Note: the PDK is modified. The flow below ran on ASAP7 with modified .lib files, in which the cells' delays, pin capacitances and power were randomly rescaled. The results are therefore not those of the original ASAP7. The other PDK files (.lef, .gds, wire RC) are unchanged.

===== config.mk =====
export PLATFORM = asap7
export DESIGN_NAME = cronometro_ctrl_flat
export DESIGN_NICKNAME = d
export VERILOG_FILES = /design/src/rtl/cronometro_pkg.sv /design/src/rtl/cronometro_if.sv /design/src/rtl/cronometro_debounce.sv /design/src/rtl/cronometro_ctrl.sv /design/src/flat_wrapper.sv
export SDC_FILE = /design/constraint.sdc
export NUM_CORES = 1
export LEC_CHECK = 0
export BC_NLDM_LIB_FILES = /design/modified/asap7sc7p5t_AO_RVT_FF_nldm_211120.lib /design/modified/asap7sc7p5t_INVBUF_RVT_FF_nldm_220122.lib /design/modified/asap7sc7p5t_OA_RVT_FF_nldm_211120.lib /design/modified/asap7sc7p5t_SIMPLE_RVT_FF_nldm_211120.lib /design/modified/asap7sc7p5t_SEQ_RVT_FF_nldm_220123.lib
export BUFFER_PORTS_ARGS = -buffer_cell BUFx2_ASAP7_75t_R
export CAP_MARGIN = 20
export CORE_UTILIZATION = 63
export CORNER = BC
export CTS_BUF_LIST = BUFx4_ASAP7_75t_R BUFx8_ASAP7_75t_R
export CTS_CLUSTER_DIAMETER = 50
export DETAILED_ROUTE_END_ITERATION = 8
export HOLD_SLACK_MARGIN = 3.0
export PLACE_DENSITY = 0.82
export SYNTH_ARGS = -nofsm -noshare
export SYNTH_HDL_FRONTEND = slang
export SYNTH_SLANG_ARGS = --single-unit

===== constraint.sdc =====
# times in ps, capacitances in fF
create_clock -name CLK -period 250 [get_ports CLK]
set_input_delay 62.5 -clock CLK [delete_from_list [all_inputs] [get_ports CLK]]
set_output_delay 62.5 -clock CLK [all_outputs]
set_load 1 [all_outputs]

===== src/rtl/cronometro_pkg.sv =====
// Shared definitions for the stopwatch control bus: state encoding, debounce
// default and the decode from FSM state to the level-type mode lines.
package cronometro_pkg;

    typedef enum logic [1:0] {
        ST_IDLE   = 2'd0,
        ST_RUN    = 2'd1,
        ST_PAUSED = 2'd2,
        ST_LAP    = 2'd3
    } state_t;

    localparam int unsigned DEB_CYCLES_DEFAULT = 32'd250000;

    typedef struct packed {
        logic a;
        logic p;
        logic h;
    } level_lines_t;

    function automatic level_lines_t level_lines(input state_t st);
        level_lines_t ll;
        ll.a = 1'b0;
        ll.p = 1'b0;
        ll.h = 1'b0;
        case (st)
            ST_RUN:    ll.a = 1'b1;
            ST_LAP:    begin
                ll.a = 1'b1;
                ll.h = 1'b1;
            end
            ST_PAUSED: ll.p = 1'b1;
            default:   ll.a = 1'b0;
        endcase
        return ll;
    endfunction

endpackage


===== src/rtl/cronometro_if.sv =====
// Mode-line bus from the front-panel controller to the digit counter modules.
interface cronometro_if;
    logic A;
    logic P;
    logic H;
    logic M;
    logic L;
    logic G;

    modport master (output A, P, H, M, L, G);
    modport slave  (input  A, P, H, M, L, G);
endinterface


===== src/rtl/cronometro_debounce.sv =====
// One push-button front end: 2-FF synchroniser, debounce counter and a
// registered one-cycle press pulse on each accepted rising level.
module cronometro_debounce
    import cronometro_pkg::*;
#(
    parameter int unsigned DEB_CYCLES = DEB_CYCLES_DEFAULT
) (
    input  logic CLK,
    input  logic RST,
    input  logic btn,
    output logic level,
    output logic press
);

    localparam int unsigned CNT_W = $clog2(DEB_CYCLES + 32'd1);
    localparam logic [CNT_W-1:0] CNT_LAST = CNT_W'(DEB_CYCLES - 32'd1);

    logic [1:0]       sync_r;
    logic [CNT_W-1:0] cnt_r;
    logic             level_r;
    logic             press_r;
    logic             differ_s;

    assign differ_s = sync_r[1] ^ level_r;
    assign level    = level_r;
    assign press    = press_r;

    // two-flop synchroniser for the asynchronous raw button
    always_ff @(posedge CLK) begin
        if (RST) begin
            sync_r <= 2'b00;
        end else begin
            sync_r <= {sync_r[0], btn};
        end
    end

    // accept a new level only after DEB_CYCLES consecutive differing samples
    always_ff @(posedge CLK) begin
        if (RST) begin
            cnt_r   <= {CNT_W{1'b0}};
            level_r <= 1'b0;
            press_r <= 1'b0;
        end else begin
            press_r <= 1'b0;
            if (!differ_s) begin
                cnt_r <= {CNT_W{1'b0}};
            end else if (cnt_r == CNT_LAST) begin
                cnt_r   <= {CNT_W{1'b0}};
                level_r <= sync_r[1];
                press_r <= sync_r[1];
            end else begin
                cnt_r <= cnt_r + CNT_W'(1);
            end
        end
    end

endmodule


===== src/rtl/cronometro_ctrl.sv =====
// Stopwatch front-panel controller: three debounced buttons drive the
// run/pause/lap/clear FSM that produces the registered mode lines.
module cronometro_ctrl
    import cronometro_pkg::*;
#(
    parameter int unsigned DEB_CYCLES = DEB_CYCLES_DEFAULT
) (
    input  logic          CLK,
    input  logic          RST,
    input  logic          B_SS,
    input  logic          B_LAP,
    input  logic          B_PRE,
    cronometro_if.master  bus
);

    state_t       state_r;
    level_lines_t ll_r;
    logic         m_r;
    logic         l_r;
    logic         g_r;
    logic         ss_s;
    logic         lap_s;
    logic         pre_s;

    cronometro_debounce #(.DEB_CYCLES(DEB_CYCLES)) u_deb_ss (
        .CLK(CLK), .RST(RST), .btn(B_SS), .level(), .press(ss_s)
    );
    cronometro_debounce #(.DEB_CYCLES(DEB_CYCLES)) u_deb_lap (
        .CLK(CLK), .RST(RST), .btn(B_LAP), .level(), .press(lap_s)
    );
    cronometro_debounce #(.DEB_CYCLES(DEB_CYCLES)) u_deb_pre (
        .CLK(CLK), .RST(RST), .btn(B_PRE), .level(), .press(pre_s)
    );

    assign bus.A = ll_r.a;
    assign bus.P = ll_r.p;
    assign bus.H = ll_r.h;
    assign bus.M = m_r;
    assign bus.L = l_r;
    assign bus.G = g_r;

    // FSM with registered outputs; SS outranks LAP, LAP outranks PRE
    always_ff @(posedge CLK) begin
        if (RST) begin
            state_r <= ST_IDLE;
            ll_r    <= level_lines(ST_IDLE);
            m_r     <= 1'b0;
            l_r     <= 1'b0;
            g_r     <= 1'b1;
        end else begin
            l_r <= 1'b0;
            g_r <= 1'b0;
            case (state_r)
                ST_IDLE: begin
                    if (ss_s) begin
                        state_r <= ST_RUN;
                        ll_r    <= level_lines(ST_RUN);
                    end else if (lap_s) begin
                        m_r <= ~m_r;
                    end else if (pre_s) begin
                        l_r <= 1'b1;
                    end else begin
                        state_r <= ST_IDLE;
                    end
                end
                ST_RUN: begin
                    if (ss_s) begin
                        state_r <= ST_PAUSED;
                        ll_r    <= level_lines(ST_PAUSED);
                    end else if (lap_s) begin
                        state_r <= ST_LAP;
                        ll_r    <= level_lines(ST_LAP);
                    end else begin
                        state_r <= ST_RUN;
                    end
                end
                ST_LAP: begin
                    if (ss_s) begin
                        state_r <= ST_PAUSED;
                        ll_r    <= level_lines(ST_PAUSED);
                    end else if (lap_s) begin
                        state_r <= ST_RUN;
                        ll_r    <= level_lines(ST_RUN);
                    end else begin
                        state_r <= ST_LAP;
                    end
                end
                ST_PAUSED: begin
                    if (ss_s) begin
                        state_r <= ST_RUN;
                        ll_r    <= level_lines(ST_RUN);
                    end else if (lap_s) begin
                        state_r <= ST_IDLE;
                        ll_r    <= level_lines(ST_IDLE);
                        g_r     <= 1'b1;
                    end else begin
                        state_r <= ST_PAUSED;
                    end
                end
                default: begin
                    state_r <= ST_IDLE;
                    ll_r    <= level_lines(ST_IDLE);
                end
            endcase
        end
    end

endmodule


===== src/flat_wrapper.sv =====
// flat-port wrapper written by rule: the top's interface ports become plain ports
module cronometro_ctrl_flat import cronometro_pkg::*;
#(
    parameter int unsigned DEB_CYCLES = DEB_CYCLES_DEFAULT
)
  (CLK, RST, B_SS, B_LAP, B_PRE, bus_A, bus_P, bus_H, bus_M, bus_L, bus_G);
  cronometro_if bus_i ();
  input  logic CLK;
  input  logic RST;
  input  logic B_SS;
  input  logic B_LAP;
  input  logic B_PRE;
  output wire logic [$bits(bus_i.A)-1:0] bus_A;
  output wire logic [$bits(bus_i.P)-1:0] bus_P;
  output wire logic [$bits(bus_i.H)-1:0] bus_H;
  output wire logic [$bits(bus_i.M)-1:0] bus_M;
  output wire logic [$bits(bus_i.L)-1:0] bus_L;
  output wire logic [$bits(bus_i.G)-1:0] bus_G;
  assign bus_A = bus_i.A;
  assign bus_P = bus_i.P;
  assign bus_H = bus_i.H;
  assign bus_M = bus_i.M;
  assign bus_L = bus_i.L;
  assign bus_G = bus_i.G;
  cronometro_ctrl #(.DEB_CYCLES(DEB_CYCLES)) u_core (.CLK(CLK), .RST(RST), .B_SS(B_SS), .B_LAP(B_LAP), .B_PRE(B_PRE), .bus(bus_i));
endmodule

===== asap7_excerpts/config.mk =====
# Excerpt of asap7/config.mk
# The design's config.mk overrides what is set with ?=.
export DONT_USE_CELLS          = *x1p*_ASAP7* *xp*_ASAP7*
export DONT_USE_CELLS          += SDF* ICG*
export IO_PLACER_H             ?= M4
export IO_PLACER_V             ?= M5
export MIN_ROUTING_LAYER       ?= M2
export MIN_CLK_ROUTING_LAYER   ?= M4
export MAX_ROUTING_LAYER       ?= M7

===== asap7_excerpts/tech.lef =====
# Excerpt of asap7/lef/asap7_tech_1x_201209.lef
LAYER M2
  TYPE ROUTING ;
  DIRECTION HORIZONTAL ;
  WIDTH 0.018 ;
  PITCH 0.045 0.036 ;
END M2
LAYER M3
  TYPE ROUTING ;
  DIRECTION VERTICAL ;
  PITCH 0.036 ;
  WIDTH 0.018 ;
END M3
LAYER M4
  TYPE ROUTING ;
  DIRECTION HORIZONTAL ;
  PITCH 0.048 ;
  WIDTH 0.024 ;
END M4
LAYER M5
  TYPE ROUTING ;
  DIRECTION VERTICAL ;
  PITCH 0.048 ;
  WIDTH 0.024 ;
END M5
LAYER M6
  TYPE ROUTING ;
  DIRECTION HORIZONTAL ;
  PITCH 0.064 ;
  WIDTH 0.032 ;
END M6
LAYER M7
  TYPE ROUTING ;
  DIRECTION VERTICAL ;
  PITCH 0.064 ;
  WIDTH 0.032 ;
  TYPE ROUTING ;
  DIRECTION VERTICAL ;
END M7
# Excerpt of asap7/lef/asap7sc7p5t_28_R_1x_220121a.lef
SITE asap7sc7p5t
  CLASS CORE ;
  SIZE 0.054 BY 0.270 ;
END asap7sc7p5t

===== asap7_excerpts/setRC.tcl =====
# Excerpt of asap7/setRC.tcl
# kohm/um and fF/um, for estimates until the routed wires are extracted.
set_layer_rc -layer M2 -resistance 4.62311E-02 -capacitance 1.84542E-01
set_layer_rc -layer M3 -resistance 3.63251E-02 -capacitance 1.53955E-01
set_layer_rc -layer M4 -resistance 2.03083E-02 -capacitance 1.89434E-01
set_layer_rc -layer M5 -resistance 1.93005E-02 -capacitance 1.71593E-01
set_layer_rc -layer M6 -resistance 1.18619E-02 -capacitance 1.76146E-01
set_layer_rc -layer M7 -resistance 1.25311E-02 -capacitance 1.47030E-01
set_wire_rc -signal -resistance 3.23151E-02 -capacitance 1.73323E-01
set_wire_rc -clock -resistance 5.13971E-02 -capacitance 1.44549E-01

===== asap7_excerpts/modified/cells.lib =====
/* modified .lib: these are not the original PDK's values */
/* Excerpt of the modified library that the flow read. Cells: for some kinds of gate, the type with
   the most total area after synthesis of run 1. It also covers part of the worst setup path after
   layout of run 1. Delay tables are given for some arcs of that path, cut to the rows and columns
   near its slews and loads. The other tables are samples, cut to their first index points. All
   files have the units and conditions of the first. Other cells, attributes and tables are omitted.
   */
/* /design/modified/asap7sc7p5t_AO_RVT_FF_nldm_211120.lib (modified) */
library (asap7sc7p5t_AO_RVT_FF_nldm_211120) {
  delay_model : table_lookup;
  capacitive_load_unit (1,ff);
  leakage_power_unit : "1pW";
  time_unit : "1ps";
  voltage_unit : "1V";
  nom_voltage : 0.77;
  lu_table_template (delay_template_7x7_x1) {
    variable_1 : input_net_transition;
    variable_2 : total_output_net_capacitance;
  }
  cell (AO21x1_ASAP7_75t_R) {
    area : 0.08748;
    leakage_power () {
      value : 43.468;
    }
    pin (Y) {
      direction : output;
      function : "(A1 * A2) + (B)";
      timing () {
        related_pin : "A1";
        timing_sense : positive_unate;
        timing_type : combinational;
        cell_rise (delay_template_7x7_x1) {
          index_1 ("5, 10, 20");
          index_2 ("0.72, 1.44, 2.88");
          values ( \
            "16.1202, 19.094, 24.4206", \
            "17.268, 20.2467, 25.5662", \
            "19.1684, 22.2016, 27.5777" \
          );
        }
      }
    }
    pin (A1) {
      direction : input;
      capacitance : 0.601408;
      rise_capacitance : 0.601408;
      fall_capacitance : 0.593249;
    }
    pin (A2) {
      direction : input;
      capacitance : 0.615148;
      rise_capacitance : 0.615148;
      fall_capacitance : 0.614981;
    }
    pin (B) {
      direction : input;
      capacitance : 0.615429;
      rise_capacitance : 0.608013;
      fall_capacitance : 0.615429;
    }
  }
}
/* /design/modified/asap7sc7p5t_INVBUF_RVT_FF_nldm_220122.lib (modified) */
library (asap7sc7p5t_INVBUF_RVT_FF_nldm_211120) {
  lu_table_template (delay_template_7x7_x1) {
    variable_1 : input_net_transition;
    variable_2 : total_output_net_capacitance;
  }
  cell (BUFx3_ASAP7_75t_R) {
    area : 0.08748;
    leakage_power () {
      value : 144.816;
    }
    pin (Y) {
      direction : output;
      function : "A";
      timing () {
        related_pin : "A";
        timing_sense : positive_unate;
        timing_type : combinational;
        cell_rise (delay_template_7x7_x1) {
          index_1 ("5, 10, 20");
          index_2 ("1.44, 2.88");
          values ( \
            "15.4268, 17.65", \
            "17.46, 19.6542", \
            "21.0479, 23.2684" \
          );
        }
      }
    }
    pin (A) {
      direction : input;
      capacitance : 0.818345;
      rise_capacitance : 0.818172;
      fall_capacitance : 0.818345;
    }
  }
  cell (INVx1_ASAP7_75t_R) {
    area : 0.04374;
    leakage_power () {
      value : 25.7668;
    }
    pin (Y) {
      direction : output;
      function : "!A";
      timing () {
        related_pin : "A";
        timing_sense : negative_unate;
        timing_type : combinational;
        cell_rise (delay_template_7x7_x1) {
          index_1 ("5, 10, 20");
          index_2 ("0.72, 1.44, 2.88");
          values ( \
            "6.641, 9.16615, 14.1108", \
            "8.53086, 11.3164, 16.2388", \
            "11.2054, 14.9054, 20.7358" \
          );
        }
      }
    }
    pin (A) {
      direction : input;
      capacitance : 0.786273;
      rise_capacitance : 0.78623;
      fall_capacitance : 0.786273;
    }
  }
}
/* /design/modified/asap7sc7p5t_OA_RVT_FF_nldm_211120.lib (modified) */
library (asap7sc7p5t_OA_RVT_FF_nldm_211120) {
  lu_table_template (delay_template_7x7_x1) {
    variable_1 : input_net_transition;
    variable_2 : total_output_net_capacitance;
  }
  cell (OAI21x1_ASAP7_75t_R) {
    area : 0.11664;
    leakage_power () {
      value : 84.2486;
    }
    pin (Y) {
      direction : output;
      function : "(!A1 * !A2) + (!B)";
      timing () {
        related_pin : "A1";
        timing_sense : negative_unate;
        timing_type : combinational;
        cell_rise (delay_template_7x7_x1) {
          index_1 ("5, 10, 20");
          index_2 ("0.72, 1.44, 2.88");
          values ( \
            "6.86169, 8.58604, 11.9223", \
            "8.21657, 9.91386, 13.2603", \
            "10.4777, 12.5771, 16.1618" \
          );
        }
      }
    }
    pin (A1) {
      direction : input;
      capacitance : 1.40031;
      rise_capacitance : 1.40031;
      fall_capacitance : 1.38416;
    }
    pin (A2) {
      direction : input;
      capacitance : 1.21918;
      rise_capacitance : 1.2177;
      fall_capacitance : 1.21918;
    }
    pin (B) {
      direction : input;
      capacitance : 1.55815;
      rise_capacitance : 1.55745;
      fall_capacitance : 1.55815;
    }
  }
}
/* /design/modified/asap7sc7p5t_SIMPLE_RVT_FF_nldm_211120.lib (modified) */
library (asap7sc7p5t_SIMPLE_RVT_FF_nldm_250407) {
  lu_table_template (delay_template_7x7) {
    variable_1 : input_net_transition;
    variable_2 : total_output_net_capacitance;
  }
  power_lut_template (power_template_7x7) {
    variable_1 : input_transition_time;
    variable_2 : total_output_net_capacitance;
  }
  cell (AND2x2_ASAP7_75t_R) {
    area : 0.08748;
    pin (Y) {
      direction : output;
      function : "(A * B)";
      timing () {
        related_pin : "B";
        timing_sense : positive_unate;
        timing_type : combinational;
        cell_rise (delay_template_7x7) {
          index_1 ("5, 10");
          index_2 ("1.44, 2.88");
          values ( \
            "12.9518, 15.187", \
            "14.2466, 16.472" \
          );
        }
      }
    }
    pin (A) {
      direction : input;
      capacitance : 0.797393;
      rise_capacitance : 0.797393;
      fall_capacitance : 0.781473;
    }
    pin (B) {
      direction : input;
      capacitance : 0.813586;
      rise_capacitance : 0.812356;
      fall_capacitance : 0.813586;
    }
  }
  cell (AND3x1_ASAP7_75t_R) {
    area : 0.08748;
    cell_leakage_power : 64.4823;
    leakage_power () {
      value : 64.4823;
    }
    pin (Y) {
      direction : output;
      function : "(A * B * C)";
      internal_power () {
        related_pin : "C";
        rise_power (power_template_7x7) {
          index_1 ("5, 10");
          index_2 ("0.72, 1.44, 2.88");
          values ( \
            "0.401959, 0.412874, 0.426047", \
            "0.390106, 0.400904, 0.414118" \
          );
        }
      }
    }
    pin (A) {
      direction : input;
      capacitance : 0.921184;
      rise_capacitance : 0.919915;
      fall_capacitance : 0.921184;
    }
    pin (B) {
      direction : input;
      capacitance : 0.86355;
      rise_capacitance : 0.86355;
      fall_capacitance : 0.847799;
    }
    pin (C) {
      direction : input;
      capacitance : 0.910038;
      rise_capacitance : 0.910038;
      fall_capacitance : 0.893204;
    }
  }
  cell (NAND2x1_ASAP7_75t_R) {
    area : 0.08748;
    cell_leakage_power : 75.9437;
    leakage_power () {
      value : 75.9437;
    }
    pin (Y) {
      direction : output;
      function : "(!A) + (!B)";
      timing () {
        related_pin : "A";
        timing_sense : negative_unate;
        timing_type : combinational;
        cell_rise (delay_template_7x7) {
          index_1 ("5, 10");
          index_2 ("0.72, 1.44");
          values ( \
            "7.21209, 9.0742", \
            "8.7364, 10.6096" \
          );
        }
      }
      internal_power () {
        related_pin : "B";
        rise_power (power_template_7x7) {
          index_1 ("5, 10, 20");
          index_2 ("0.72, 1.44");
          values ( \
            "0.303021, 0.3313", \
            "0.276373, 0.300908", \
            "0.266952, 0.28163" \
          );
        }
      }
    }
    pin (A) {
      direction : input;
      capacitance : 1.26241;
      rise_capacitance : 1.26241;
      fall_capacitance : 1.22301;
    }
    pin (B) {
      direction : input;
      capacitance : 1.26424;
      rise_capacitance : 1.26236;
      fall_capacitance : 1.26424;
    }
  }
  cell (NOR2x1_ASAP7_75t_R) {
    area : 0.08748;
    cell_leakage_power : 54.13;
    leakage_power () {
      value : 54.13;
    }
    pin (Y) {
      direction : output;
      function : "(!A * !B)";
      timing () {
        related_pin : "A";
        timing_sense : negative_unate;
        timing_type : combinational;
        cell_rise (delay_template_7x7) {
          index_1 ("5, 10, 20");
          index_2 ("0.72, 1.44");
          values ( \
            "7.96274, 10.1797", \
            "9.39302, 11.6807", \
            "11.2357, 13.9633" \
          );
        }
      }
    }
    pin (A) {
      direction : input;
      capacitance : 1.1766;
      rise_capacitance : 1.13697;
      fall_capacitance : 1.1766;
    }
    pin (B) {
      direction : input;
      capacitance : 1.19253;
      rise_capacitance : 1.19253;
      fall_capacitance : 1.19041;
    }
  }
  cell (OR3x1_ASAP7_75t_R) {
    area : 0.08748;
    cell_leakage_power : 49.5086;
    leakage_power () {
      value : 49.5086;
    }
    pin (Y) {
      direction : output;
      function : "(A) + (B) + (C)";
    }
    pin (A) {
      direction : input;
      capacitance : 0.653695;
      rise_capacitance : 0.653695;
      fall_capacitance : 0.652467;
    }
    pin (B) {
      direction : input;
      capacitance : 0.613187;
      rise_capacitance : 0.60146;
      fall_capacitance : 0.613187;
    }
    pin (C) {
      direction : input;
      capacitance : 0.646268;
      rise_capacitance : 0.633163;
      fall_capacitance : 0.646268;
    }
  }
  cell (OR4x1_ASAP7_75t_R) {
    area : 0.10206;
    pin (Y) {
      direction : output;
      function : "(A) + (B) + (C) + (D)";
      timing () {
        related_pin : "C";
        timing_sense : positive_unate;
        timing_type : combinational;
        cell_fall (delay_template_7x7) {
          index_1 ("40, 80, 160");
          index_2 ("1.44, 2.88, 5.76, 11.52");
          values ( \
            "34.2928, 39.1572, 47.3267, 61.7634", \
            "39.11, 44.1319, 52.4698, 67.1845", \
            "47.6409, 52.8719, 61.4512, 76.2992" \
          );
        }
      }
    }
    pin (A) {
      direction : input;
      capacitance : 0.65693;
      rise_capacitance : 0.65693;
      fall_capacitance : 0.65538;
    }
    pin (B) {
      direction : input;
      capacitance : 0.613645;
      rise_capacitance : 0.602144;
      fall_capacitance : 0.613645;
    }
    pin (C) {
      direction : input;
      capacitance : 0.612334;
      rise_capacitance : 0.599666;
      fall_capacitance : 0.612334;
    }
    pin (D) {
      direction : input;
      capacitance : 0.630443;
      rise_capacitance : 0.61667;
      fall_capacitance : 0.630443;
    }
  }
  cell (XOR2x2_ASAP7_75t_R) {
    area : 0.16038;
    cell_leakage_power : 115.136;
    leakage_power () {
      value : 115.136;
    }
    pin (Y) {
      direction : output;
      function : "(A * !B) + (!A * B)";
      timing () {
        related_pin : "B";
        timing_sense : non_unate;
        timing_type : combinational;
        cell_rise (delay_template_7x7) {
          index_1 ("20, 40");
          index_2 ("1.44, 2.88, 5.76");
          values ( \
            "23.8159, 26.0196, 29.7756", \
            "27.5361, 29.73, 33.4811" \
          );
        }
      }
    }
    pin (A) {
      direction : input;
      capacitance : 1.27466;
      rise_capacitance : 1.17596;
      fall_capacitance : 1.27466;
    }
    pin (B) {
      direction : input;
      capacitance : 1.38463;
      rise_capacitance : 1.38463;
      fall_capacitance : 1.37626;
    }
  }
}
/* /design/modified/asap7sc7p5t_SEQ_RVT_FF_nldm_220123.lib (modified) */
library (asap7sc7p5t_SEQ_RVT_FF_nldm_220123) {
  lu_table_template (delay_template_7x7) {
    variable_1 : input_net_transition;
    variable_2 : total_output_net_capacitance;
  }
  power_lut_template (passive_power_template_7x1) {
    variable_1 : input_transition_time;
  }
  cell (DFFHQNx1_ASAP7_75t_R) {
    area : 0.2916;
    leakage_power () {
      value : 146.177;
    }
    pin (QN) {
      direction : output;
      function : "IQN";
      timing () {
        related_pin : "CLK";
        timing_sense : non_unate;
        timing_type : rising_edge;
        cell_fall (delay_template_7x7) {
          index_1 ("20, 40");
          index_2 ("2.88, 5.76");
          values ( \
            "35.2698, 42.0934", \
            "38.2881, 45.1116" \
          );
        }
      }
    }
    pin (CLK) {
      direction : input;
      capacitance : 0.51157;
      rise_capacitance : 0.5071;
      fall_capacitance : 0.51157;
      internal_power () {
        when : "(!D * !QN)";
        fall_power (passive_power_template_7x1) {
          index_1 ("5, 10");
          values ( \
            "0.569352, 0.564756" \
          );
        }
      }
    }
    pin (D) {
      direction : input;
      capacitance : 0.608923;
      rise_capacitance : 0.608923;
      fall_capacitance : 0.606871;
    }
    ff (IQN,IQNN) {
      clocked_on : "CLK";
      next_state : "!D";
    }
  }
}

# results with the modified .lib
---- Yosys cells after proc, flatten, opt, wreduce, memory -nomap -nowiden ----
Cells that the tools add are included.
storage, ports and cells
  flip-flop bits (word level) ............. 74
  bits of input ports ..................... 5
  output and inout port bits .............. 6
  word-level logic and storage cells ...... 82
cells by class
  add/subtract/negate cells ............... 3
  equal/unequal tests ..................... 12
  mux-type cells .......................... 22
  bitwise operators ....................... 12
  reductions and logical operators ........ 14
operators with widths
  kind                                                  number
  adder 18 x 1 -> 18 bit (second input constant)        3
  equality test 18 bit (second input constant)          3
  two-way mux 3 bit                                     7
  two-way mux 2 bit                                     9
  OR reduction 3 bit                                    6
  inequality test 3 bit (second input constant)         5
  case mux 3 bit (4 select lines)                       1
  inverter 1 bit                                        9
  case mux 2 bit (4 select lines)                       1
  AND reduction 2 bit                                   4
  equality test 2 bit (second input constant)           2
  two-way mux 1 bit                                     4
  AND reduction 4 bit                                   1
  OR reduction 4 bit                                    1
  AND reduction 3 bit                                   1
  bitwise XOR 1 bit                                     3
  equality test 2 x 1 -> 1 bit (second input constant)  1
  zero test 2 bit                                       1
  inequality test 2 bit (second input constant)         1

---- Longest topological paths before layout ----
Gate-level depths: netlist of run 1.
  word-level depth ........................ 4
  mapped depth ............................ 7
  gate-level depth less buffers ........... 5

---- By module ----
A second synthesis of run 1 with hierarchy kept.
second synthesis, totals
  cell total of the unflattened synthesis .. 366
  area, all modules ....................... 51.701 um2
modules (own cells, without submodules)
  module                                       times used  cells each  area each (um2)  seq. area each (um2)
  cronometro_debounce at u_core.u_deb_lap ...  2           104         15.338           6.415
  cronometro_debounce at u_core.u_deb_ss       1           111         15.353           6.415
  cronometro_ctrl                              1           47          5.672            2.333

---- Worst setup path after synthesis of run 1 ----
No wires, ideal clock.
  path type ............................... register to register
  from .................................... register u_core.u_deb_ss.cnt_r[0]
  to ...................................... register u_core.u_deb_ss.cnt_r[17]
  library setup time ...................... 11.5 ps
  arrival time ............................ 211.7 ps
  required time ........................... 238.5 ps
  slack ................................... 26.7 ps
  stages on the path, launching flop included .. 7
  path buffers ............................ 1
  period minus slack after synthesis ...... 223.3 ps
  path through ............................ DFFHQNx1 OR5x1 OR5x1 BUFx2 OR4x1 XOR2x2 AND2x2
between the ends
  longest elaborated chain between the ends .. 2
  elaborated cells on any way between the ends .. 3
  classes of those cells .................. add/sub (1); eq/ne (1); reduce/logical (1)
RTL lines
  element                                                         line                       RTL
  from (decl)                                                     cronometro_debounce.sv:19  logic [CNT_W-1:0] cnt_r;
  from (signal assigned)                                          cronometro_debounce.sv:40  cnt_r <= {CNT_W{1'b0}};
  from (signal assigned)                                          cronometro_debounce.sv:46  cnt_r <= {CNT_W{1'b0}};
  from (signal assigned)                                          cronometro_debounce.sv:48  cnt_r <= {CNT_W{1'b0}};
  branches (longest 2 deep; another with adder 18 x 1 -> 18 bit)  -
Parallel ways; which one is timed is not known.
A chain may end at the register's enable or synchronous reset.

---- Worst setup path after layout of run 1 ----
  from .................................... register u_core.u_deb_lap.cnt_r[0]
  to ...................................... register u_core.u_deb_lap.cnt_r[15]
between the ends
  longest elaborated chain between the ends .. 2
  elaborated cells on any way between the ends .. 3
  classes of those cells .................. add/sub (1); eq/ne (1); reduce/logical (1)
RTL lines
  element                                                         line
  from (decl)                                                     cronometro_debounce.sv:19
  from (signal assigned)                                          cronometro_debounce.sv:40
  from (signal assigned)                                          cronometro_debounce.sv:46
  from (signal assigned)                                          cronometro_debounce.sv:48
  branches (longest 2 deep; another with adder 18 x 1 -> 18 bit)  -
Parallel ways; which one is timed is not known.

---- The excerpt's cells in the synthesized netlist of run 1 ----
cells by type
  cell                           number  area (um2)
  DFFHQNx1                       74      21.578
  NAND2x1                        41      3.587
  AND3x1                         39      3.412
  OR3x1                          21      1.837
  XOR2x2                         11      1.764
  OR4x1                          17      1.735
  INVx1                          29      1.268
  AND2x2                         14      1.225
  OAI21x1                        8       0.933
  NOR2x1                         7       0.612
  AO21x1                         4       0.350
  BUFx3                          4       0.350
  types not in the excerpt (16)  60      6.911
  total                          329     45.562

---- Cell delays on the worst setup path of the routed design of run 1 ----
Loads are pin plus wire capacitance. Wire resistance can move a delay away from a plain table lookup.
launch
  path type ............................... register to register
  clock arrival at the launching flip-flop .. 64.6 ps
arcs
  cell      timing arc  edge in and out  wire delay to the input (ps)  slew at the input (ps)  output load (fF)  arc delay (ps)
  DFFHQNx1  CLK to QN   rise to fall     0.0                           23.1                    5.10              40.7
  OR5x1     A to Y      fall to fall     0.6                           28.7                    4.38              43.9
  OR5x1     E to Y      fall to fall     0.4                           32.2                    7.33              56.8
  OR4x1     C to Y      fall to fall     0.8                           47.2                    3.74              42.3
  XOR2x2    B to Y      fall to rise     0.4                           27.0                    0.97              24.4
  AND2x2    B to Y      rise to rise     0.1                           6.5                     0.69              12.2
at the end point
  arrival time ............................ 287.3 ps
  required time ........................... 308.4 ps
  slack ................................... 21.1 ps

# results with the modified .lib
==> results of run 1 <==
sequential cells by signal (all words and copies together) (netlist names):
name,flops
u_core.bus.L,1
u_core.bus.P,1
u_core.u_deb_pre.level,1
u_core.u_deb_ss.press,1
u_core.bus.A,1
u_core.state_r,2
u_core.u_deb_ss.sync_r,2
u_core.u_deb_lap.level,1
u_core.bus.H,1
u_core.u_deb_lap.press,1
u_core.u_deb_lap.sync_r,2
u_core.bus.M,1
u_core.u_deb_pre.cnt_r,18
u_core.u_deb_pre.sync_r,2
u_core.u_deb_ss.level,1
u_core.u_deb_pre.press,1
u_core.bus.G,1
u_core.u_deb_ss.cnt_r,18
u_core.u_deb_lap.cnt_r,18
power by group through the flow:
stage | Sequential [W] | Clock, W | Combinational, W
5_1_grt | 0.000349 | 0.000338 | 0.0000165
3_5_place_dp | 0.000363 | 0 | 0.0000159
4_1_cts | 0.000349 | 0.000325 | 0.0000159
2_1_floorplan | 0.000363 | 0 | 0.0000141
3_3_place_gp | 0.000363 | 0 | 0.0000158
6_report | 0.000349 | 0.000322 | 0.0000158
metal layers:
metal	vias to the layer above	part of all wire	track usage
M1	1141	-	-
M2	1396	0.42	0.154
M3	84	0.50	0.143
M4	20	0.056	0.0323
M5	0	0.026	0.0233
M6	0	0	0
M7	-	0	0
stage by stage:
stage | util | instance area [um^2]
floorplan | - | 45.6
global placement | 0.668 | 47.4
detailed placement | 0.668 | 47.4
CTS | 0.691 | 49.0
global route | 0.691 | 49.0
finish | 0.691 | 49.0
cells by family after synthesis:
logic type,Yosys count,share of synthesized area
buffers and inverters,40,0.0509
AO/OA/AOI/OAI,23,0.0582
XOR/XNOR,15,0.0528
AND/OR/NAND/NOR,177,0.364
flip-flops,74,0.474
synth_stat cells (3+ instances only):
cell      instances  area, um^2
BUFx2             4       0.292
AND2x4            5       0.729
OR2x2            13        1.14
NOR2x1            7       0.612
AND4x1            3       0.306
XNOR2x2           4       0.642
OR5x1             7       0.816
XOR2x2           11        1.76
NAND2x1          41        3.59
AO21x1            4       0.350
AND5x1            3       0.350
DFFHQNx1         74        21.6
INVx1            29        1.27
OR4x1            17        1.74
OAI21x1           8       0.933
OA211x2           5       0.583
AND3x2            5       0.510
AND2x2           14        1.22
OR3x1            21        1.84
AND3x1           39        3.41
BUFx3             4       0.350
path summary, 6_finish.rpt:
path / from / to / cells after the start
hold / removal: B_SS / u_core.u_deb_ss.sync_r[0] / 2
hold reg to reg: u_core.u_deb_pre.sync_r[0] / u_core.u_deb_pre.sync_r[1] / 1
setup reg to reg: u_core.u_deb_lap.cnt_r[0] / u_core.u_deb_lap.cnt_r[15] / 5
setup / recovery: u_core.u_deb_lap.cnt_r[0] / u_core.u_deb_lap.cnt_r[15] / 5
layout make-up:
| type | instances | area, um^2 | share of cell area |
|---|---|---|---|
| Inverter | 29 | 1.27 | 0.0259 |
| Clock buffer | 12 | 1.37 | 0.0280 |
| Sequential cell | 74 | 21.6 | 0.440 |
| Tap cell | 62 | 1.81 | 0.0369 |
| Multi-Input combinational cell | 215 | 21.7 | 0.442 |
| Timing Repair Buffer | 13 | 1.05 | 0.0214 |
| Clock inverter | 3 | 0.262 | 0.00536 |
==> summary.md, run 1 <==
The run finished with clean final reports. The worst path needs 229 ps of the cycle, external delays included. Nature of the critical path startpoint: a register. The post-detailed-route count of antenna-violating nets was 0; the final standard cell count with taps included and fillers excluded was 408. The number of nets produced by synthesis came out at 334. The net switching power of the design is 0.000172 W. The number of hold buffers added after CTS was 0.

Setup repair after global routing left no endpoint under its margin. For this run, design rule violations remaining after detail routing come to 0. Global placer's final weighted congestion: 0.537. After clock tree synthesis, the clock-pin slew on the worst setup and hold paths is 23 ps. The initial core utilization is 0.642, and the actual slew at the worst max-slew pin is 111 ps.

Buffers added to address setup during post-CTS repair amount to 0. The pre-antenna-repair detailed-routing pass consisted of 2 iterations. Before CTS, the worst setup slack after placement is 21.5 ps. After detailed routing, the average wire length per cell comes to 1.44 um. Fraction of the yosys area taken by sequential cells: 0.474.

Count of antenna diodes in the layout: 0. The run gives 13.1 ps as the worst hold slack across all endpoints. The power after layout came out at 0.000687 W. The die covers 110 um^2. The die is 10.5 um tall. The post-CTS resize count was 0; the filler cell count in the final layout was 339.

The die is 10.5 um wide. Wires add up to 587 um. During I/O placement, the number of pins put on the boundary was 11. For the routed wire length on M4, the log shows 33 um. The H-tree generated during clock tree synthesis spans 3 levels. The number of input and output port buffers inserted was 10. The root buffer cell chosen for the clock tree is BUFx4.

Total routing usage reported by global routing: 0.0722. For flop-to-flop paths, the worst setup slack is 21 ps. The half-perimeter wire length after detailed placement is 409 um, and the number of nets in the finished design is 347. The logs give 45 for the detailed router's first-iteration violation count and 3.87 ps for the final setup skew. Across the run, the number of max-cap violations was 0.

For this run the aggregate overflow at the end of global routing stands at 0. Internal power summed over all cells: 0.000514 W. The power density normalized to cell area is 14000 mW/mm^2, and the worst setup margin is 21.1 ps. For the via count of the first global-routing pass, the log shows 2600.

The most common library cell in the layout ignoring fill and taps is DFFHQNx1. The longest individual stage delay on the worst path came out at 57 ps. The switching power share of the total is 0.251.

Entering global routing, the biggest net connects 19 pins. Leaving out fill and tap cells, the most frequent cells in the layout are 74 x DFFHQNx1, 41 x NAND2x1, 39 x AND3x1. The relative contribution of sequential cells to total power was 0.509; the leakage component of the power was 27.0 nW. The relative slew slack was 0.653. TritonCTS built the clock tree. The clock sink count came out at 74. The share of post-route cells with drive strength above 1 was 0.257; the via count was 2641. In this run the mean area of a mapped cell was 0.138 um^2. In the detailed route, the total length drawn on M3 is 292 um. The floorplan has 31 rows. The classification of the worst setup path was reg -> reg. For the deepest clock path buffer count, the log shows 2. The class of the tightest hold or removal check was in -> reg. Of all nets on the critical path, the largest fanout is 9.

In the routed layout, each cell is associated on average with a via count of 6.47. The critical path goes through OR5x1 -> OR5x1 -> OR4x1 -> XOR2x2 -> AND2x2. The worst endpoint required time is 308 ps, and the number of failing setup endpoints in the final timing report is 0. Data arrives at the worst endpoint at 287 ps.

The detailed router put a total of 246 um of wire on M2. The element type at the critical path end was a register. The number of clock buffers added by TritonCTS is 9. The cell type of the slowest stage on the worst timing path is OR5x1. Adding up every negative setup slack in the final design gives 0 ps. For the worst-skew pair, the clock arrives at the later sink with an insertion delay of 65 ps. After technology mapping, the gate count stands at 329. IR analysis of the VDD net gives a maximum drop of 3.33 mV.

The synthesis-to-finish area growth was 7.55%; the share of the clock period used by the worst path after layout was 0.916. The combinational fraction of design power is 0.023. The tools report the final count of pins violating max slew as 0. The most used flip-flop cell after synthesis is DFFHQNx1.

Synthesis inferred 74 register bits. After synthesis the cells add up to 45.6 um^2. The number of buffers and inverters on the critical path works out to 0. The cell occurring most often along the worst timing path was OR5x1. Derived from the worst setup path, the maximum achievable clock frequency is 4.37 GHz. The clock network fraction of total power is 0.468.

The count of final hold-check violations is 0, and the async set-reset flop share out of synthesis is 0. After detailed placement, the design holds a cell count of 393. The tools report the count of warnings emitted by yosys as 1. Among cell families on the critical path, the largest total delay comes from simple AND/OR/NAND/NOR gates. The first global-routing pass estimated 1060 um of wire. Synthesis instantiated 28 different standard cells from the library. The total area inside the core boundary comes to 71.0 um^2.
Power figures use the tool's default switching activity.
==> run 2: changes to the inputs <==
- CORE_UTILIZATION: 63 -> 64
- PLACE_DENSITY: 0.82 -> 0.83
- SYNTH_HIERARCHICAL: default -> 1
- SYNTH_MINIMUM_KEEP_SIZE: default -> 0
# results with the modified .lib
==> run 2 against run 1 <==
Effect of this change: register-to-register slack improved by 20 ps; maximum frequency rose by 9.8%; critical path type unchanged; largest power group unchanged; combinational power rose by 4%; clock skew rose by 0.23 ps.
==> summary.md, run 2 <==
After detailed routing, the average wire length per cell comes to 1.56 um. The fraction of the yosys area taken by sequential cells was 0.417; the fraction of post-synthesis cell area in the top cell type by area was 0.417. The remaining global-route overflow is 0. The number of nets produced by synthesis was 371. The half-perimeter wire length after detailed placement was 485 um; the share of post-route cells with drive strength above 1 was 0.334. The clock reaches the later pin of the worst-skew pair after 65 ps.

For this design, the CTS-stage hold fixing added 0 buffers. The clock root buffer is BUFx4. Each instance of the synthesized netlist takes up on average 0.141 um^2.

The run gives 100 as the detailed router's first-iteration violation count. Setup repair after global routing left no endpoint under its margin. The final count of pins violating max slew was 0; the post-detailed-route count of antenna-violating nets was 0. The startpoint identified for the worst register-to-register timing path is u_core/u_deb_ss/cnt_r[0].

The die covers 121 um^2. The tools report the number of H-tree levels as 3. STA classifies the critical path endpoint as a register.

The run gives 0.0736 as the total routing usage reported by global routing. In this run the worst hold path is classified as in -> reg. The worst hold slack across all endpoints was 13.9 ps; the post-CTS resize count was 0. The most common library cell in the layout ignoring fill and taps was DFFHQNx1. The share of the clock period used by the worst path after layout is 0.834, and the floorplan core area is 77.0 um^2.

After layout, the worst setup slack is 41.5 ps. Endpoint of the worst-slack reg-to-reg timing path: u_core/u_deb_ss/cnt_r[16]. The power density normalized to cell area is 12800 mW/mm^2. The clock arrives with 4.10 ps of skew.

The tools report the distinct cell type count after synthesis as 38. The filler cell count in the final layout is 385, and the count of antenna diodes in the layout is 0. The worst register-to-register path has a setup slack of 41 ps. For this block, the via count after detailed routing is 3066.

After synthesis, the cell types taking the most area are DFFHQNx1 42%, OAI21x1 5.4%, OR4x1 4.3%, NAND2x1 3.4%, OA211x2 3.2%. Worst-path maximum fanout: 10. The wire length of the first global-routing pass is 1220 um, and the shortest clock period the worst path allows after layout is 209 ps.

Static timing analysis puts the maximum clock frequency at 4.80 GHz. The number of buffers added for setup after CTS is 0. The launching element of the worst setup path was u_core/u_deb_ss/cnt_r[0]. The worst hold path terminates at u_core/u_deb_ss/sync_r[0].

For the synthesized netlist cell count, the log shows 366. The initial core utilization is 0.672, and the via count of the first global-routing pass is 2976. The floorplan step set the die width to 11.0 um. The tools report the number of nets in the finished design as 374. The logs give 0.662 for the relative slew slack and 0 for the number of failing setup endpoints in the final timing report. The remaining routing DRC violations was 0; the worst-case reg-to-reg path depth was 4. The cell total after placement was 422. The critical path is of the reg -> reg type. For the worst setup path, the data arrival time is 266 ps. The max-cap check violation count came out at 0.

IR analysis of the VDD net gives a maximum drop of 5.49 mV. During placement, the flow inserted port buffers numbering 10. The count of warnings emitted by yosys was 36; the final standard cell count with taps included and fillers excluded was 438. In the final timing run, aggregate negative setup slack is 0 ps. The commonest cells after synthesis are 74 x DFFHQNx1, 34 x INVx1, 24 x OAI21x1. After clock tree synthesis, the clock-pin slew on the worst setup and hold paths is 23 ps. In this run, CTS created clock tree buffers numbering 9. The synthesized design spends more area on one cell type than any other, namely DFFHQNx1. Yosys instantiated no cell more often than DFFHQNx1. TritonCTS built the clock tree.

The largest registers in the layout are u_core/u_deb_lap/cnt_r x18, u_core/u_deb_pre/cnt_r x18, u_core/u_deb_ss/cnt_r x18. The combined area of all synthesized cells was 51.7 um^2; the cell row count was 32. The run finished with clean final reports. No sink is reached through more buffers than the 2 on the longest clock path. The worst endpoint required time was 307 ps; the actual slew at the worst max-slew pin was 108 ps. For this run, the detailed router's first-pass iteration total came to 4. Wires add up to 685 um.

Among all flip-flop cells after synthesis, the most frequent one is DFFHQNx1. The ratio of routed vias to standard cells came out at 7.00. The congestion estimate from routability-driven global placement came to 0.537. Flip-flop and latch count after synthesis: 74. The die height was 11.0 um; the power after layout was 0.000685 W. Leaving out fill and tap cells, the most frequent cells in the layout are 74 x DFFHQNx1, 34 x INVx1, 24 x OAI21x1. The run gives 11 as the I/O pin count. Timing analysis after detailed placement gives a worst setup slack of 39.6 ps. Entering global routing, the biggest net connects 19 pins. Along the worst hold path, the cell count comes to 2.

Clock tree synthesis found a total of 74 sinks. The async set-reset flop share out of synthesis was 0. The nature of the critical path startpoint was a register. From synthesis to final layout, the design area changed by 3.41%.

For this design the static power due to leakage is 29.5 nW. The tools report the start point of the worst min-delay path as B_SS. The tools report the count of final hold-check violations as 0.
run 2: cell count changes after synthesis, moves of 6 or more:
| cell | previous run | this run |
|---|---|---|
| AND3x1 | 39 | 15 |
| NAND2x1 | 41 | 20 |
| OAI21x1 | 8 | 24 |
| AND4x2 | 0 | 9 |
| OA211x2 | 5 | 14 |
| AND4x1 | 3 | 11 |
| AND2x2 | 14 | 8 |
| AND3x2 | 5 | 11 |
run 2: worst max-delay path, stage by stage (launching register included):
cell and delay (ps):
DFFHQNx1 41, OR5x1 56, OR4x1 60, OAI21x1 18, AND4x2 23
run 2: cell type report:
type	count	area, um^2	area share
clock buffers	12	1.37	0.0256
inverters	36	1.60	0.0300
clock inverters	4	0.292	0.00545
multi-input cells	237	25.9	0.485
well taps	64	1.87	0.0349
flip-flops and latches	74	21.6	0.404
repair buffers	11	0.816	0.0153
run 2: cells by family after synthesis:
family	count (synthesis)	share of synthesized area
AND/OR/NAND/NOR	169	0.330
flip-flops	74	0.417
buffers and inverters	55	0.0809
AO/OA/AOI/OAI	54	0.128
XOR/XNOR	14	0.0434
run 2: worst max path at each step:
stage	end	slack [ps]	cells past startpoint
2_1_floorplan	u_core/u_deb_ss/cnt_r[13]	52	6
3_3_place_gp	u_core/u_deb_pre/cnt_r[11]	42	5
3_5_place_dp	u_core/u_deb_ss/cnt_r[13]	40	4
4_1_cts	u_core/u_deb_ss/cnt_r[15]	42	4
5_1_grt	u_core/u_deb_ss/cnt_r[16]	36	4
6_report	u_core/u_deb_ss/cnt_r[16]	41	4
run 2: report_power, final:
part,internal (W),switching [W]
Combinational,0.00000679,0.00000960
Sequential,0.000347,0.00000235
Clock,0.000161,0.000159
Total,0.000514,0.000170
run 2: metrics by stage:
stage,utilization,cell area (um^2)
floorplan,-,51.7
global placement,0.673,51.8
detailed placement,0.673,51.8
CTS,0.695,53.5
global route,0.695,53.5
finish,0.695,53.5
run 2: routing by layer:
layer,track usage,wire (um),vias up
M1,-,-,1295
M6,0,0,0
M3,0.148,351,86
M5,0.0161,10,0
M7,0,0,-
M4,0.0258,33,14
M2,0.168,290,1671
==> run 3: changes to the inputs <==
- clock period: 250 -> 220 ps (I/O delays scaled with it)
# results with the modified .lib
==> run 3 against run 2 <==
Effect of this change: power grew 11%; critical path depth is 1 higher; non-clock buffer count up 4; sequential power is 14% higher; highest routed layer unchanged.
==> summary.md, run 3 (same netlist as run 2, synthesis figures left out) <==
Setup repair after global routing left no endpoint under its margin. Prior to clock tree synthesis, the placed netlist has a worst setup slack of 20.5 ps. Input and output buffers added on the ports amount to 10. For this design the static power due to leakage is 29.8 nW. After filler insertion, the fill cell instance count of the layout stands at 396. Timing would allow up to 5.06 GHz.

The sum of routed wire segments on M2 is 289 um, and the actual slew at the worst max-slew pin is 106 ps. The run gives 3 as the number of H-tree levels. The critical path in this run is classified as reg -> reg. The tools report the number of buffers added for setup after CTS as 0.

Walking the worst path, the cells encountered are OR5x1 -> BUFx3 -> OR3x4 -> XOR2x2 -> AND3x1. 0 antenna diodes ended up in the layout. The tightest min-delay check is of the in -> reg type. The ratio of routed vias to standard cells is 7.09, and the die height is 11.0 um. The I/O pin count was 11; the final setup skew was 3.88 ps. The number of clock buffers added by TritonCTS is 9. The M3 layer wire length in the routed design is 345 um.

For the worst-skew pair, the clock arrives at the later sink with an insertion delay of 65 ps. The synthesis-to-finish area growth is 3.75%. The run gives 77.0 um^2 as the floorplan core area. The largest registers in the layout are u_core/u_deb_lap/cnt_r x18, u_core/u_deb_pre/cnt_r x18, u_core/u_deb_ss/cnt_r x18. Remaining routing DRC violations: 0. Power spread over the standard cell area amounts to 14100 mW/mm^2. For the largest net degree at the start of global routing, the log shows 19.

The total routing usage reported by global routing came out at 0.0744. Max-cap violations in this run came to 0. After detailed routing, the average wire length per cell comes to 1.56 um. The tools report the initial core utilization as 0.672. The flow ran to the end, and the final reports show no timing, DRC or antenna violations. The tools report the number of nets in the finished design as 378. TritonCTS built the clock tree. Setup violations remaining at the end of the flow were counted as 0. Hold timing on the final database bottoms out at a slack of 5.78 ps. The floorplan step defined a die boundary enclosing 121 um^2. STA classifies the critical path endpoint as a register. Share of the clock period used by the worst path after layout: 0.898.

Leaving out fill and tap cells, the most frequent cell in the layout is DFFHQNx1. The worst setup margin came out at 22.3 ps. For the routed wire length on M4, the log shows 41 um. After clock tree synthesis, the clock-pin slew on the worst setup and hold paths is 23 ps. The run gives 32 as the cell row count. In this run the deepest clock path goes through 2 buffers. For this run, the number of standard cells in the final layout without fillers is 441.

For the worst setup path, the data arrival time is 255 ps. After the first detailed-routing iteration, the DRC count stood at 135. The detail route stage leaves a number of antenna-violating nets equal to 0.

The clock root buffer is BUFx4. The worst-path maximum fanout came out at 6. In the layout the commonest cells are 74 x DFFHQNx1, 34 x INVx1, 24 x OAI21x1. The multi-input logic area came out at 25.9 um^2.

The clock sink count was 74. For this design, the CTS-stage hold fixing added 0 buffers. The logs give 0 for the count of final hold-check violations and 2937 for the via count of the first global-routing pass. Wires add up to 688 um.

In this run, placement finished with an instance count of 426. Summing all placed instances gives a cell area of 52.2 um^2. The run gives 1240 um as the wire length of the first global-routing pass. Gates resized during post-CTS repair numbered 0. The shortest clock period the worst path allows after layout is 198 ps, and the via count is 3126. The half-perimeter wire length after detailed placement came out at 481 um. The final count of pins violating max slew was 0; the x dimension of the die was 11.0 um.

The tools report the remaining global-route overflow as 0. Cell type of the slowest stage on the worst timing path: OR5x1. The sequential cells in the finished layout cover a total of 21.6 um^2.

The relative slew slack is 0.669, and the final total negative setup slack is 0 ps. In this design, the stage delay of the slowest critical-path cell is 43 ps. VDD sags by at most 3.51 mV.

The final cell area excluding filler cells is 53.6 um^2. The share of post-route cells with drive strength above 1 was 0.340. STA puts the critical path data required time at 277 ps. The worst setup path is launched from a register.

The run gives 4 as the total iterations of the first detailed-routing run. Routability-driven placement finished with a final weighted congestion of 0.546.
==> run 3: worst max-delay path: cells and delay by family, from the launching register on <==
| kind | cells | cell delay [ps] |
|---|---|---|
| xor+xnor | 1 | 22 |
| simple gates | 3 | 97 |
| flops | 1 | 41 |
| buf+inv | 1 | 29 |
==> run 3: layer usage <==
metal	global-route usage	vias to the layer above	part of all wire
M7	0	-	0
M6	0	0	0
M5	0.0206	0	0.017
M4	0.0231	17	0.060
M3	0.146	115	0.50
M2	0.173	1692	0.42
M1	-	1302	-
==> run 3: final cells by class <==
cell class,instances,area share
flip-flops and latches,74,0.402
clock inverters,3,0.00353
inverters,36,0.0299
multi-input cells,237,0.484
clock buffers,12,0.0242
repair buffers,15,0.0217
well taps,64,0.0348
==> run 3: worst paths after layout <==
kind                         startpoint                          to  slack, ps  cells after the start
max            u_core/u_deb_ss/cnt_r[0]    u_core/u_deb_ss/cnt_r[7]         22                      5
min                                B_SS   u_core/u_deb_ss/sync_r[0]          6                      2
max reg2reg    u_core/u_deb_ss/cnt_r[0]    u_core/u_deb_ss/cnt_r[7]         22                      5
min reg2reg  u_core/u_deb_pre/sync_r[0]  u_core/u_deb_pre/sync_r[1]         27                      1
==> run 3: metrics by stage <==
| stage | utilization | total power (W) |
|---|---|---|
| after detailed placement | 0.677 | 0.000433 |
| after CTS | 0.697 | 0.000761 |
| after global placement | 0.677 | 0.000433 |
| after floorplan | - | 0.000429 |
| after global routing | 0.697 | 0.000775 |
| final | 0.697 | 0.000757 |
==> run 3: power by group <==
part | internal [W] | switching (W) | total, W
registers | 0.000394 | 0.00000266 | 0.000397
logic | 0.00000872 | 0.0000112 | 0.0000199
clock network | 0.000167 | 0.000173 | 0.000341
total | 0.000570 | 0.000187 | 0.000757
